**config.mk**
```make
export PLATFORM = asap7
export DESIGN_NAME = mat_load_ctrl_flat
export DESIGN_NICKNAME = d
export VERILOG_FILES = /design/src/rtl/mat_load_if.sv /design/src/rtl/mat_load_ctrl.sv /design/src/flat_wrapper.sv
export SDC_FILE = /design/constraint.sdc
export NUM_CORES = 1
export LEC_CHECK = 0
export ABC_AREA = 1
export BUFFER_PORTS_ARGS = -buffer_cell BUFx2_ASAP7_75t_R
export CORE_AREA = 1.2 1.2 5.3 5.5
export CORNER = TC
export DETAILED_ROUTE_END_ITERATION = 10
export DIE_AREA = 0 0 6.5 6.7
export GPL_ROUTABILITY_DRIVEN = 0
export PLACE_DENSITY = 0.69
export SLEW_MARGIN = 10
export SYNTH_ARGS = -nofsm -noshare
export SYNTH_HDL_FRONTEND = slang
export SYNTH_SLANG_ARGS = --single-unit
```
**constraint.sdc**
```tcl
# times in ps, capacitances in fF
create_clock -name clk -period 240 [get_ports clk]
set_clock_uncertainty 20 [all_clocks]
set_input_delay 24 -clock clk [delete_from_list [all_inputs] [get_ports clk]]
set_output_delay 24 -clock clk [all_outputs]
set_load 2 [all_outputs]
```
**src/rtl/mat_load_if.sv**
```systemverilog
// Stream/load bundle between the matrix source and mat_load_ctrl.
// master: drives matw/src_valid; slave: mat_load_ctrl, drives the rest.
interface mat_load_if #(
    parameter int NUM_CORES = 4,
    parameter int ADDR_W    = 6
);
    logic                 matw;
    logic                 src_valid;
    logic                 src_ready;
    logic [NUM_CORES-1:0] mat_v;
    logic [ADDR_W-1:0]    mat_a;
    logic                 busy;
    logic                 done;

    modport master (
        output matw, src_valid,
        input  src_ready, mat_v, mat_a, busy, done
    );

    modport slave (
        input  matw, src_valid,
        output src_ready, mat_v, mat_a, busy, done
    );
endinterface

```
**src/rtl/mat_load_ctrl.sv**
```systemverilog
// Matrix-load sequencer: steers accepted stream beats to N cores in turn.
// Ports: clk, rst_n (async low), bus (mat_load_if.slave): matw, src_valid,
// src_ready, mat_v, mat_a, busy, done. Option MAT_LOAD_BCAST_EN adds bcast.
module mat_load_ctrl #(
    parameter int NUM_CORES      = 4,
    parameter int WORDS_PER_CORE = 2,
    parameter int ADDR_STEP      = 32,
    parameter int ADDR_W         = 6
) (
    input  logic        clk,
    input  logic        rst_n,
`ifdef MAT_LOAD_BCAST_EN
    input  logic        bcast,
`endif
    mat_load_if.slave   bus
);
    localparam int CS_W = (NUM_CORES > 1) ? $clog2(NUM_CORES) : 1;
    localparam int BC_W = (WORDS_PER_CORE > 1) ? $clog2(WORDS_PER_CORE) : 1;
    localparam logic [CS_W-1:0]   LAST_CORE = CS_W'(NUM_CORES - 1);
    localparam logic [BC_W-1:0]   LAST_BEAT = BC_W'(WORDS_PER_CORE - 1);
    localparam logic [ADDR_W-1:0] STEP      = ADDR_W'(ADDR_STEP);

    typedef enum logic [1:0] {S_IDLE, S_LOAD, S_DONE} state_e;

    state_e              state_q, state_d;
    logic [CS_W-1:0]     core_sel_q, core_sel_d;
    logic [BC_W-1:0]     beat_cnt_q, beat_cnt_d;
    logic [ADDR_W-1:0]   mat_a_q, mat_a_d;
    logic                bc;
    logic                src_ready;
    logic                accept;
    logic [NUM_CORES-1:0] mat_v;

`ifdef MAT_LOAD_BCAST_EN
    logic bcast_q, bcast_d;

    // Broadcast mode is frozen for the whole load at the start edge.
    assign bcast_d = (state_q == S_IDLE && bus.matw) ? bcast : bcast_q;
    assign bc      = bcast_q;

    always_ff @(posedge clk or negedge rst_n) begin
        if (!rst_n) bcast_q <= 1'b0;
        else        bcast_q <= bcast_d;
    end
`else
    assign bc = 1'b0;
`endif

    always_ff @(posedge clk or negedge rst_n) begin
        if (!rst_n) begin
            state_q    <= S_IDLE;
            core_sel_q <= '0;
            beat_cnt_q <= '0;
            mat_a_q    <= '0;
        end else begin
            state_q    <= state_d;
            core_sel_q <= core_sel_d;
            beat_cnt_q <= beat_cnt_d;
            mat_a_q    <= mat_a_d;
        end
    end

    always_comb begin
        state_d    = state_q;
        core_sel_d = core_sel_q;
        beat_cnt_d = beat_cnt_q;
        mat_a_d    = mat_a_q;
        src_ready  = 1'b0;
        accept     = 1'b0;
        mat_v      = '0;
        unique case (state_q)
            S_IDLE: begin
                if (bus.matw) begin
                    state_d = S_LOAD;
                end
            end
            S_LOAD: begin
                src_ready = bus.matw;
                accept    = bus.src_valid & bus.matw;
                if (!bus.matw) begin
                    // Abort: drop the partial load entirely.
                    state_d    = S_IDLE;
                    core_sel_d = '0;
                    beat_cnt_d = '0;
                    mat_a_d    = '0;
                end else if (accept) begin
                    mat_v = bc ? {NUM_CORES{1'b1}}
                               : (NUM_CORES'(1) << core_sel_q);
                    if (beat_cnt_q == LAST_BEAT) begin
                        beat_cnt_d = '0;
                        mat_a_d    = '0;
                        if (bc || core_sel_q == LAST_CORE) begin
                            state_d    = S_DONE;
                            core_sel_d = '0;
                        end else begin
                            core_sel_d = core_sel_q + 1'b1;
                        end
                    end else begin
                        beat_cnt_d = beat_cnt_q + 1'b1;
                        mat_a_d    = mat_a_q + STEP;
                    end
                end
            end
            S_DONE: begin
                if (!bus.matw) state_d = S_IDLE;
            end
            default: state_d = S_IDLE;
        endcase
    end

    assign bus.src_ready = src_ready;
    assign bus.mat_v     = mat_v;
    assign bus.mat_a     = mat_a_q;
    assign bus.busy      = (state_q == S_LOAD);
    assign bus.done      = (state_q == S_DONE);
endmodule

```
**src/flat_wrapper.sv**
```systemverilog
// flat-port wrapper written by rule: the top's interface ports become plain ports
module mat_load_ctrl_flat 
#(
    parameter int NUM_CORES      = 4,
    parameter int WORDS_PER_CORE = 2,
    parameter int ADDR_STEP      = 32,
    parameter int ADDR_W         = 6
)
  (clk, rst_n, bus_matw, bus_src_valid, bus_src_ready, bus_mat_v, bus_mat_a, bus_busy, bus_done);
  mat_load_if #(.NUM_CORES(NUM_CORES), .ADDR_W(ADDR_W)) bus_i ();
  input  logic clk;
  input  logic rst_n;
  input wire logic [$bits(bus_i.matw)-1:0] bus_matw;
  input wire logic [$bits(bus_i.src_valid)-1:0] bus_src_valid;
  output wire logic [$bits(bus_i.src_ready)-1:0] bus_src_ready;
  output wire logic [$bits(bus_i.mat_v)-1:0] bus_mat_v;
  output wire logic [$bits(bus_i.mat_a)-1:0] bus_mat_a;
  output wire logic [$bits(bus_i.busy)-1:0] bus_busy;
  output wire logic [$bits(bus_i.done)-1:0] bus_done;
  assign bus_i.matw = bus_matw;
  assign bus_i.src_valid = bus_src_valid;
  assign bus_src_ready = bus_i.src_ready;
  assign bus_mat_v = bus_i.mat_v;
  assign bus_mat_a = bus_i.mat_a;
  assign bus_busy = bus_i.busy;
  assign bus_done = bus_i.done;
  mat_load_ctrl #(.NUM_CORES(NUM_CORES), .WORDS_PER_CORE(WORDS_PER_CORE), .ADDR_STEP(ADDR_STEP), .ADDR_W(ADDR_W)) u_core (.clk(clk), .rst_n(rst_n), .bus(bus_i));
endmodule
```
Word-level counts from Yosys, hierarchy flattened
Index checks and enable logic that the tools add are counted.
W data, S select, Z words.
Storage, ports and cells
  register bits: 11
  input port bits: 4
  output and inout port bits: 13
  logic and storage cells: 44
Cells by class
  $add $sub $neg: 3
  eq/ne operators: 10
  shift operators: 1
  multiplexer cells: 21
  bitwise logic cells: 1
  reductions and logical operators: 4
Operators by type and width (count)
  $mux W2: 10
  $mux W6: 3
  $mux W4: 3
  $ne A3 B2 Y1 const B: 3
  $add A6 B6 Y6 const B: 1
  $pmux W2 S3: 1
  $reduce_and A5 Y1: 1
  $eq A2 B2 Y1 const B: 2
  $mux W1: 4
  $ne A2 B1 Y1 const B: 2
  $ne A2 B2 Y1 const B: 2
  $shl A1 B2 Y4 const A: 1
  $reduce_and A3 Y1: 1
  $add A2 B1 Y2 const B: 1
  $eq A2 B1 Y1 const B: 1
  $logic_not A2 Y1: 1
  $reduce_and A2 Y1: 1
  $add A1 B1 Y1 const B: 1
  $and A1 B1 Y1: 1

Longest topological paths before layout
Gate-level depths: netlist (run 1).
  depth after elaboration: 6
  gate-level depth with buffers: 5
  mapped depth without buffers: 5

Least setup slack after synthesis (run 1)
Ideal clock, no wire load.
  path kind: register to register
  from: register u_core.state_q[1]
  to: register u_core.beat_cnt_q
  setup time: 18.6 ps
  arrival: 171.1 ps
  data required time: 201.4 ps
  slack: 30.3 ps
  stages on the path, launching flop included: 5
  buffers on the path: 0
  clock period less this slack: 209.7 ps
  cell sequence: DFFASRHQNx1 INVx2 NOR2x2 NAND3x1 AND2x4
On the way
  word-level cells in the longest chain between the ends: 2
Ends and longest elaborated chain
  start, declared: RTL line mat_load_ctrl.sv:25  | state_e state_q, state_d;
  start signal, assigned: RTL line mat_load_ctrl.sv:56  | state_q <= state_d;
  $eq A2 B1 Y1
  net bus_busy: RTL line flat_wrapper.sv:18  | output wire logic [$bits(bus_i.busy)-1:0] bus_busy;
  $reduce_and A2 Y1 (no source line)
  end signal, assigned: RTL line mat_load_ctrl.sv:58  | beat_cnt_q <= beat_cnt_d;
  end, declared: RTL line mat_load_ctrl.sv:27  | logic [BC_W-1:0] beat_cnt_q, beat_cnt_d;
The timed path passes the listed nets, and every way through them passes these cells.
A chain may end at the register's enable or synchronous reset.

Worst setup path in the final report (run 1)
  from: register u_core.state_q[0]
  to: output port bus_mat_v[0]
On the way
  word-level cells in the longest chain between the ends: 2
Ends and longest elaborated chain
  $eq A2 B1 Y1: RTL line mat_load_ctrl.sv:71  | unique case (state_q)
  $mux W4: RTL line mat_load_ctrl.sv:71
  end, declared: RTL line flat_wrapper.sv:16  | output wire logic [$bits(bus_i.mat_v)-1:0] bus_mat_v;
No other way between the ends.

==> results of run 1 <==
-- synth_stat cells --
master,instances,area share [%]
AO21x1,1,1.2
BUFx6f,1,2.1
BUFx2,5,5.2
NOR2x1,3,3.7
OAI21x1,6,9.9
AND2x4,2,4.1
TIEHIx1,1,0.62
OR4x1,1,1.4
DFFASRHQNx1,6,32
NAND3x1,1,2.3
AOI21x1,1,1.7
NAND2x2,3,6.2
AND4x1,1,1.4
NOR3x1,2,4.6
NAND2x1,9,11
TIELOx1,1,0.62
INVx2,3,2.5
NOR2x2,2,4.1
INVx3,1,1.0
INVx1,6,3.7
-- worst max-delay path by stage --
stage,slack (ps),start,to
floorplan,30,u_core.state_q[1],u_core.beat_cnt_q
global placement,16,u_core.state_q[1],bus_mat_v[0]
detailed placement,14,u_core.state_q[1],bus_mat_v[0]
CTS,-7,u_core.state_q[0],bus_mat_v[0]
global route,-14,u_core.state_q[0],bus_mat_v[0]
finish,-5,u_core.state_q[0],bus_mat_v[0]
-- cell families after synthesis --
family,share of synthesized area [%]
buffers and inverters,14.49
other,1.242
and+or+nand+nor,39.13
AOI/OAI and AO/OA,12.84
DFF,32.30
-- cell type report --
cell class	count	share of cell area, %
Sequential cell	6	23.64
Tap cell	30	9.091
Timing Repair Buffer	20	16.67
Tie cell	11	5.000
Inverter	10	5.303
Multi-Input combinational cell	32	38.03
Clock buffer	3	2.273
-- state kept, by name (all words and copies together), names as in the netlist --
| signal | flops |
|---|---|
| u_core.core_sel_q | 2 |
| u_core.beat_cnt_q | 1 |
| u_core.state_q | 2 |
| u_core.bus.mat_a | 1 |
-- worst reg2reg max path, stage by stage (launching register included) --
cell and delay [ps]:
DFFASRHQNx1 68, BUFx3 31, INVx2 11, NOR2x2 15, NAND3x1 32, AND2x4 27
-- power groups by stage --
stage / logic [uW] / registers, uW / clock network [uW]
3_5_place_dp: 41.0 / 32.2 / 0
6_report: 43.6 / 31.6 / 22.5
2_1_floorplan: 30.6 / 34.4 / 0
5_1_grt: 46.4 / 31.9 / 24.3
4_1_cts: 43.8 / 31.5 / 22.9
3_3_place_gp: 40.9 / 32.1 / 0
-- stage by stage --
step                worst slack (ps)  instances
floorplan                      30.29         65
global placement               16.15        102
detailed placement             13.79        102
CTS                           -7.336        112
global route                  -14.22        112
finish                        -5.187        112
-- layer usage --
metal / global-route usage (%) / routed length, um / vias up
M1: - / - / 206
M2: 7.739 / 42 / 265
M3: 7.393 / 56 / 39
M4: 1.940 / 13 / 13
M5: 2.469 / 8 / 0
M6: 0 / 0 / 0
M7: 0 / 0 / -
-- repair_timing --
item | in CTS | in global routing
hold endpoints to repair | 6 | 0
pin swaps | 1 | 1
gates resized for setup | 4 | 0
hold buffers | 3 | 0
endpoints found under the setup margin | 4 | 4
setup buffers | 4 | 0
==> results.md, run 1 <==
- Outcome: finished with violations
- Failing checks: setup timing
- DRT Wirelength: 120 um
- Worst hold path depth: 3
- CP Depth: 6
- CP endpoint kind: output port
- Reg-to-reg endpoint: u_core.beat_cnt_q
- Final setup margin: -5.187 ps
- Crit path buffers/inverters: 2
- IO Port Bufs: 11
- Startpoint types: flop
- Setup CP Type: reg2out
- Hold Crit Class: in2reg
- Fillers: 114
- Sequential share of power: 32.3%
- Htree depth: 1
- Slew HR: 84.78%
- Max FO, Critical Path: 4
- Clk pin slew, worst setup/hold paths: 12 ps
- Reg2reg start: u_core.state_q[1]
- Post-synthesis sequential element count: 6
- Most frequent CP cell: NAND2x2
- Multi-input gate area: 3.660 um^2
- Final core utilization: 58.67%
- Syn Area/Cell: 0.1258 um^2
- Final setup vio count: 4
- ANT cells: 0
- Top Family by Delay on Critical Path: flip-flops
- Max Slew Vio Count: 0
- CP max stage delay: 65 ps
- Cells after Synth: 56
- TNS Setup: -10.54 ps
- Placed Area: 8.777 um^2
- CTS tree: built
- CTS Buf Count: 3
- Die Y: 6.700 um
- Core Region: 16.40 um^2
- TritonRoute pass-1 iters: 2
- WP data arrival: 201 ps
- Sequential share of the synthesized area: 32.30%
- P_leak: 0.006766 uW
- Int Pwr: 57.73 uW
- Initial Util: 42.93%
- Maximum vdd drop: 0.002597 V
- Fmax: 4079 MHz
- R2R Setup Slk: 18 ps
- Vias in the first global route: 528
- Fraction of layout cells with a size suffix above 1: 41.46%
- Hold_sp: bus_matw
- Hpwl dp: 99.20 um
- Worst Hold Path EP: u_core.state_q[0]
- Tmin final: 245.2 ps
- Via count: 523
- Drt wl/cell: 1.071 um
- Tcrit/Tclk final: 102.2%
- Library cells used by synthesis: 20
- Total track usage: 3.951%
- Layout net count: 88
- Net Sw Frac: 40.90%
- Worst-path cell chain: INVx3, NAND2x2, NOR2x2, NAND2x2, NOR3x1, BUFx3
- Clk buf depth: 2
- Max Cap Violations: 0
- Die area: 43.55 um^2
- Vias per cell: 4.670
- Commonest non-fill, non-tap cell in the layout: BUFx2
- Mapped Area: 7.042 um^2
- Clk Latency, worst-skew pair: 35 ps
- Clock Power Share: 23.0%
- Total Power: 97.69 uW
- Global route overflow: 0
- Drt drc: 0
- First-pass GRT wire length: 212 um
- Sw Pwr: 39.96 uW
- Finished layout cell area: 9.623 um^2
- Final Hold Vio Count: 0
- Die width: 6.500 um
- Register area: 2.274 um^2
- ANT nets after route: 0
- Largest net degree at the start of global routing: 7
- Commonest cells after routing, fill and taps aside: 13 x BUFx2, 10 x BUFx3, 9 x NAND2x1
- Row count: 15
- Combinational group share of total power: 44.7%
- Hold Slack: 1.757 ps
- Ys Warns: 1
- R2R depth: 5
- Actual transition at the worst max-transition pin: 48.69 ps
- CTS Sinks: 6
- RSZ-0062 raised after global routing: yes
- WP data required: 196 ps
- Pwr Density: 10150 nW/um^2
- CP max stage cell: DFFASRHQNx1
- Root Buffer: BUFx2
- Drt initial violations: 3
- Area Growth Syn to Fin: 36.65%
- Ports: 17
Note: power is estimated with default switching activity, not from simulation.
==> run 2: changes to the inputs <==
--- a/config.mk
+++ b/config.mk
@@ -9,6 +9,7 @@
 export BUFFER_PORTS_ARGS = -buffer_cell BUFx2_ASAP7_75t_R
 export CORE_AREA = 1.2 1.2 5.3 5.5
 export CORNER = TC
+export CTS_BUF_LIST = BUFx8_ASAP7_75t_R
 export DETAILED_ROUTE_END_ITERATION = 10
 export DIE_AREA = 0 0 6.5 6.7
 export GPL_ROUTABILITY_DRIVEN = 0
==> results.md, run 2 (same netlist as run 1, synthesis figures left out) <==
- Outcome: finished with violations
- Failing checks: setup timing
- Final setup vio count: 4 (unchanged)
- Startpoint types: flop
- IO Port Bufs: 11 (unchanged)
- Die area: 43.55 um^2 (unchanged)
- Max Slew Vio Count: 0 (unchanged)
- Die width: 6.500 um (unchanged)
- CTS Sinks: 6 (unchanged)
- Drt wl/cell: 1.088 um (+1.5%)
- TNS Setup: -30.11 ps (-19.57 ps)
- M2 wire length: 43 um (+2.4%)
- Maximum vdd drop: 0.003289 V (+27%)
- RSZ-0062 raised after global routing: yes
- Max FO, Critical Path: 4 (unchanged)
- Actual transition at the worst max-transition pin: 48.52 ps (-0.1782 ps)
- CP Launch Point: u_core.state_q[0]
- Vias per cell: 4.649 (-0.44%)
- Initial Util: 42.93% (unchanged)
- Top flop regs: u_core.core_sel_q: 2 flops, u_core.state_q: 2 flops
- DRT Wirelength: 124 um (+3.3%)
- Layout net count: 90 (+2.3%)
- Drt initial violations: 2 (-1)
- Total track usage: 4.105% (+0.15 points)
- Hpwl dp: 99.20 um (unchanged)
- Htree depth: 1 (unchanged)
- CP endpoint kind: output port
- Tmin final: 250.1 ps (+4.868 ps)
- M3 wire len: 58 um (+3.6%)
- Final Hold Vio Count: 0 (unchanged)
- Fraction of layout cells with a size suffix above 1: 42.86% (+1.4 points)
- Largest net degree at the start of global routing: 7 (unchanged)
- ANT nets after route: 0 (unchanged)
- Row count: 15 (unchanged)
- Tcrit/Tclk final: 104.2% (+2.0 points)
- Clk pin slew, worst setup/hold paths: 9 ps (-3 ps)
- Total Power: 129.4 uW (+32%)
- Fmax: 3999 MHz (-1.9%)
- TritonRoute pass-1 iters: 2 (unchanged)
- Via count: 530 (+1.3%)
- Ports: 17 (unchanged)
- Setup CP Type: reg2out
- Area Growth Syn to Fin: 43.27%
- Core Region: 16.40 um^2 (unchanged)
- M4 Wirelength: 12 um (-7.7%)
- Pwr Density: 12830 nW/um^2 (+26%)
- Global route overflow: 0 (unchanged)
- Max Cap Violations: 0 (unchanged)
- Clk buf depth: 2 (unchanged)
- Drt drc: 0 (unchanged)
- Reg2reg start: u_core.state_q[1]
- CTS tree: built
- Commonest cells after routing, fill and taps aside: 11 x BUFx2, 11 x BUFx3, 9 x NAND2x1
- Vias in the first global route: 534 (+1.1%)
- Clk Latency, worst-skew pair: 41 ps (+6 ps)
- Die Y: 6.700 um (unchanged)
- P_leak: 0.007554 uW (+12%)
- Slew HR: 84.84% (about the same)
- CTS Buf Count: 3 (unchanged)
- Hold Crit Class: in2async
- Final setup margin: -10.05 ps (-4.868 ps)
- ANT cells: 0 (unchanged)
- WP data arrival: 206 ps (+5 ps)
- WP data required: 196 ps (about the same)
- Root Buffer: BUFx8
- First-pass GRT wire length: 214 um (+0.94%)
==> run 2: cell types whose count changed in the layout (fill, tap and decap cells not counted) <==
cell,before,now
BUFx2,13,11
BUFx3,10,11
BUFx8,0,3
==> run 2: cell type report <==
class / count / area [um^2]
tie: 11 / 0.4811
tap: 30 / 0.8748
clock buffer: 3 / 0.5249
multi-input combinational: 32 / 3.660
fill: 109 / 6.313
sequential: 6 / 2.274
inverter: 10 / 0.5103
timing repair buffer: 22 / 1.764
==> run 2: layer usage <==
metal,GRT usage [%],share of wire (%),vias up
M5,2.469,7.3,0
M3,7.470,47,34
M7,0,0,-
M4,2.813,9.7,14
M2,7.653,35,272
M1,-,-,210
M6,0,0,0
==> run 2: through the flow <==
stage                     hold WS [ps]  cells  util [%]  setup slack, ps  instance area, um^2
final                            5.753    114     61.51           -10.05                10.09
after global routing             8.302    114     61.51           -17.50                10.09
after CTS                        4.724    113     60.98           -11.49                10.00
after detailed placement         1.661    102     53.51            13.79                8.777
after global placement           1.866    102     53.51            16.15                8.777
after floorplan                 -17.16     65         -            30.29                7.436
==> run 2: final timing paths <==
kind                                   endpoint  slack (ps)  cells past startpoint
setup / recovery                   bus_mat_v[0]         -10                      6
hold / removal             u_core.core_sel_q[0]           6                      4
setup reg to reg              u_core.beat_cnt_q          20                      5
hold reg to reg             u_core.bus.mat_a[5]          55                      2
max in group asynchronous     u_core.state_q[0]         181                      4
min in group clk              u_core.state_q[1]           8                      4
==> run 2: what timing repair did <==
| action | 4_1_cts | 5_1_grt |
|---|---|---|
| setup buffers | 4 | 1 |
| hold buffers | 4 | 0 |
| pin swaps | 1 | 1 |
| endpoints found under the hold margin | 9 | 0 |
| setup endpoints to repair | 4 | 5 |
| gates resized for setup | 4 | 0 |
==> run 2: where the power goes <==
part | switching (uW) | internal, uW
registers | 3.38 | 28.2
logic | 26.8 | 17.2
clock network | 11.8 | 42.1
total | 41.9 | 87.5
==> run 2: worst max-delay path: stages (launching register included) <==
cell	delay, ps
DFFASRHQNx1	64
INVx3	14
NAND2x2	13
NOR2x2	15
NAND2x2	20
NOR3x1	15
BUFx3	24
==> run 3: changes to the inputs <==
--- a/config.mk
+++ b/config.mk
@@ -14,7 +14,7 @@
 export DIE_AREA = 0 0 6.5 6.7
 export GPL_ROUTABILITY_DRIVEN = 0
 export PLACE_DENSITY = 0.69
-export SLEW_MARGIN = 10
+export SETUP_SLACK_MARGIN = 5.0
 export SYNTH_ARGS = -nofsm -noshare
 export SYNTH_HDL_FRONTEND = slang
 export SYNTH_SLANG_ARGS = --single-unit
==> constraint.sdc (replaced) <==
# times in ps, capacitances in fF
create_clock -name clk -period 240 [get_ports clk]
set_clock_uncertainty 20 [all_clocks]
set_input_delay 48 -clock clk [delete_from_list [all_inputs] [get_ports clk]]
set_output_delay 48 -clock clk [all_outputs]
set_load 2 [all_outputs]
==> results.md, run 3 (same netlist as run 1, synthesis figures left out) <==
- Outcome: finished with violations
- Failing checks: setup timing
- Row count: 15 (unchanged)
- Max Cap Violations: 0 (unchanged)
- Setup CP Type: reg2out
- Worst-path cell chain: INVx3, NAND2x2, NOR2x2, NAND2x2, NOR3x1, BUFx3
- Drt drc: 0 (unchanged)
- Vias per cell: 4.371 (-6.0%)
- Slew HR: 85.32% (+0.49 points)
- Final setup vio count: 7 (+3)
- Clk buf depth: 2 (unchanged)
- RSZ-0062 raised after global routing: yes
- Root Buffer: BUFx8
- Maximum vdd drop: 0.002671 V (-19%)
- Hpwl dp: 97.50 um (-1.7%)
- IO Port Bufs: 11 (unchanged)
- Die area: 43.55 um^2 (unchanged)
- Tcrit/Tclk final: 114.5% (+10 points)
- Hold Slack: 13.25 ps (+7.498 ps)
- ANT cells: 0 (unchanged)
- Tmin final: 274.8 ps (+24.77 ps)
- Via count: 507 (-4.3%)
- Drt wl/cell: 1.043 um (-4.1%)
- CP max stage delay: 64 ps (about the same)
- Most frequent CP cell: NAND2x2
- Commonest cells after routing, fill and taps aside: 14 x BUFx3, 9 x NAND2x1
- Core Region: 16.40 um^2 (unchanged)
- Commonest non-fill, non-tap cell in the layout: BUFx3
- Top Family by Delay on Critical Path: flip-flops
- CTS tree: built
- Area Growth Syn to Fin: 53.00%
- DRT Wirelength: 121 um (-2.4%)
- WP data required: 172 ps (-24 ps)
- Total Power: 133.0 uW (+2.7%)
- Drt initial violations: 8 (+6)
- Clk Latency, worst-skew pair: 41 ps (about the same)
- ANT nets after route: 0 (unchanged)
- Pwr Density: 12340 nW/um^2 (-3.8%)
- Crit path buffers/inverters: 2 (unchanged)
- Global route overflow: 0 (unchanged)
- Die Y: 6.700 um (unchanged)
- Fmax: 3639 MHz (-9.0%)
- Total track usage: 3.936% (-0.17 points)
- Top flop regs: u_core.core_sel_q: 2 flops, u_core.state_q: 2 flops
- First-pass GRT wire length: 211 um (-1.4%)
- Startpoint types: flop
- Vias in the first global route: 519 (-2.8%)
- TNS Setup: -169.1 ps (-139.0 ps)
- Die width: 6.500 um (unchanged)
- TritonRoute pass-1 iters: 2 (unchanged)
- P_leak: 0.008617 uW (+14%)
- CP endpoint kind: output port
- Max FO, Critical Path: 4 (unchanged)
- Layout net count: 92 (+2.2%)
- CTS Sinks: 6 (unchanged)
- Clk pin slew, worst setup/hold paths: 9 ps (about the same)
- Actual transition at the worst max-transition pin: 46.96 ps (-1.554 ps)
- Fraction of layout cells with a size suffix above 1: 46.51% (+3.7 points)
- Max Slew Vio Count: 0 (unchanged)
- Final Hold Vio Count: 0 (unchanged)
- Largest net degree at the start of global routing: 7 (unchanged)
- Ports: 17 (unchanged)
- WP data arrival: 207 ps (about the same)
- Initial Util: 42.93% (unchanged)
- Hold Crit Class: in2async
- Final setup margin: -34.82 ps (-24.77 ps)
- Htree depth: 1 (unchanged)
- CP max stage cell: DFFASRHQNx1
- CTS Buf Count: 3 (unchanged)
-- run 3: stage by stage --
| step | area (um^2) | std cells | util [%] | setup slack [ps] |
|---|---|---|---|---|
| floorplan | 7.436 | 65 | - | 10.24 |
| global placement | 9.127 | 106 | 55.64 | 6.337 |
| detailed placement | 9.127 | 106 | 55.64 | 4.697 |
| CTS | 10.57 | 116 | 64.44 | -37.97 |
| global route | 10.77 | 116 | 65.69 | -45.11 |
| finish | 10.77 | 116 | 65.69 | -34.82 |
-- run 3: worst paths after layout --
check                                          from                   end  slack, ps  cells past startpoint
worst max-delay path              u_core.state_q[0]          bus_mat_v[0]        -35                      6
worst min-delay path                          rst_n  u_core.core_sel_q[1]         13                      3
worst max register to register    u_core.state_q[1]     u_core.beat_cnt_q         12                      7
worst min register to register  u_core.bus.mat_a[5]   u_core.bus.mat_a[5]         55                      2
max in group asynchronous                     rst_n     u_core.state_q[0]        174                      3
min in group clk                           bus_matw  u_core.core_sel_q[1]         28                      4
-- run 3: power breakdown --
part           switching (uW)  total (uW)  leakage (uW)  internal (uW)
Sequential               3.34        31.5      0.000973           28.2
Clock                    11.5        53.5      0.000716           42.1
Combinational            28.1        47.9       0.00693           19.8
Total                    42.9         133       0.00862           90.1
-- run 3: worst register-to-register path, stage by stage, from the launching register on --
cell	delay, ps
DFFASRHQNx1	65
BUFx3	30
INVx3	9
NOR2x2	12
BUFx6f	20
NAND2x2	15
NAND2x1	20
AND2x4	20
-- run 3: layout make-up --
class	count	area (um^2)
Sequential cell	6	2.274
Tap cell	30	0.8748
Clock buffer	3	0.5249
Timing Repair Buffer	24	2.245
Multi-Input combinational cell	32	3.849
Tie cell	11	0.4811
Fill cell	101	5.628
Inverter	10	0.5249
-- run 3: layer usage --
layer	global-route usage (%)	vias up	share of wire (%)	wire length [um]
M7	0	-	0	0
M6	0	0	0	0
M5	2.675	0	7.4	9
M4	1.843	12	8.3	10
M3	7.165	25	45	54
M2	7.838	257	38	46
M1	-	213	-	-
-- run 3: repair_timing --
item / CTS / global route
endpoints found under the setup margin: 7 / 10
hold buffers: 2 / 0
gates resized for setup: 11 / 4
pin swaps: 3 / 4
setup buffers: 5 / 0
hold endpoints to repair: 6 / 0
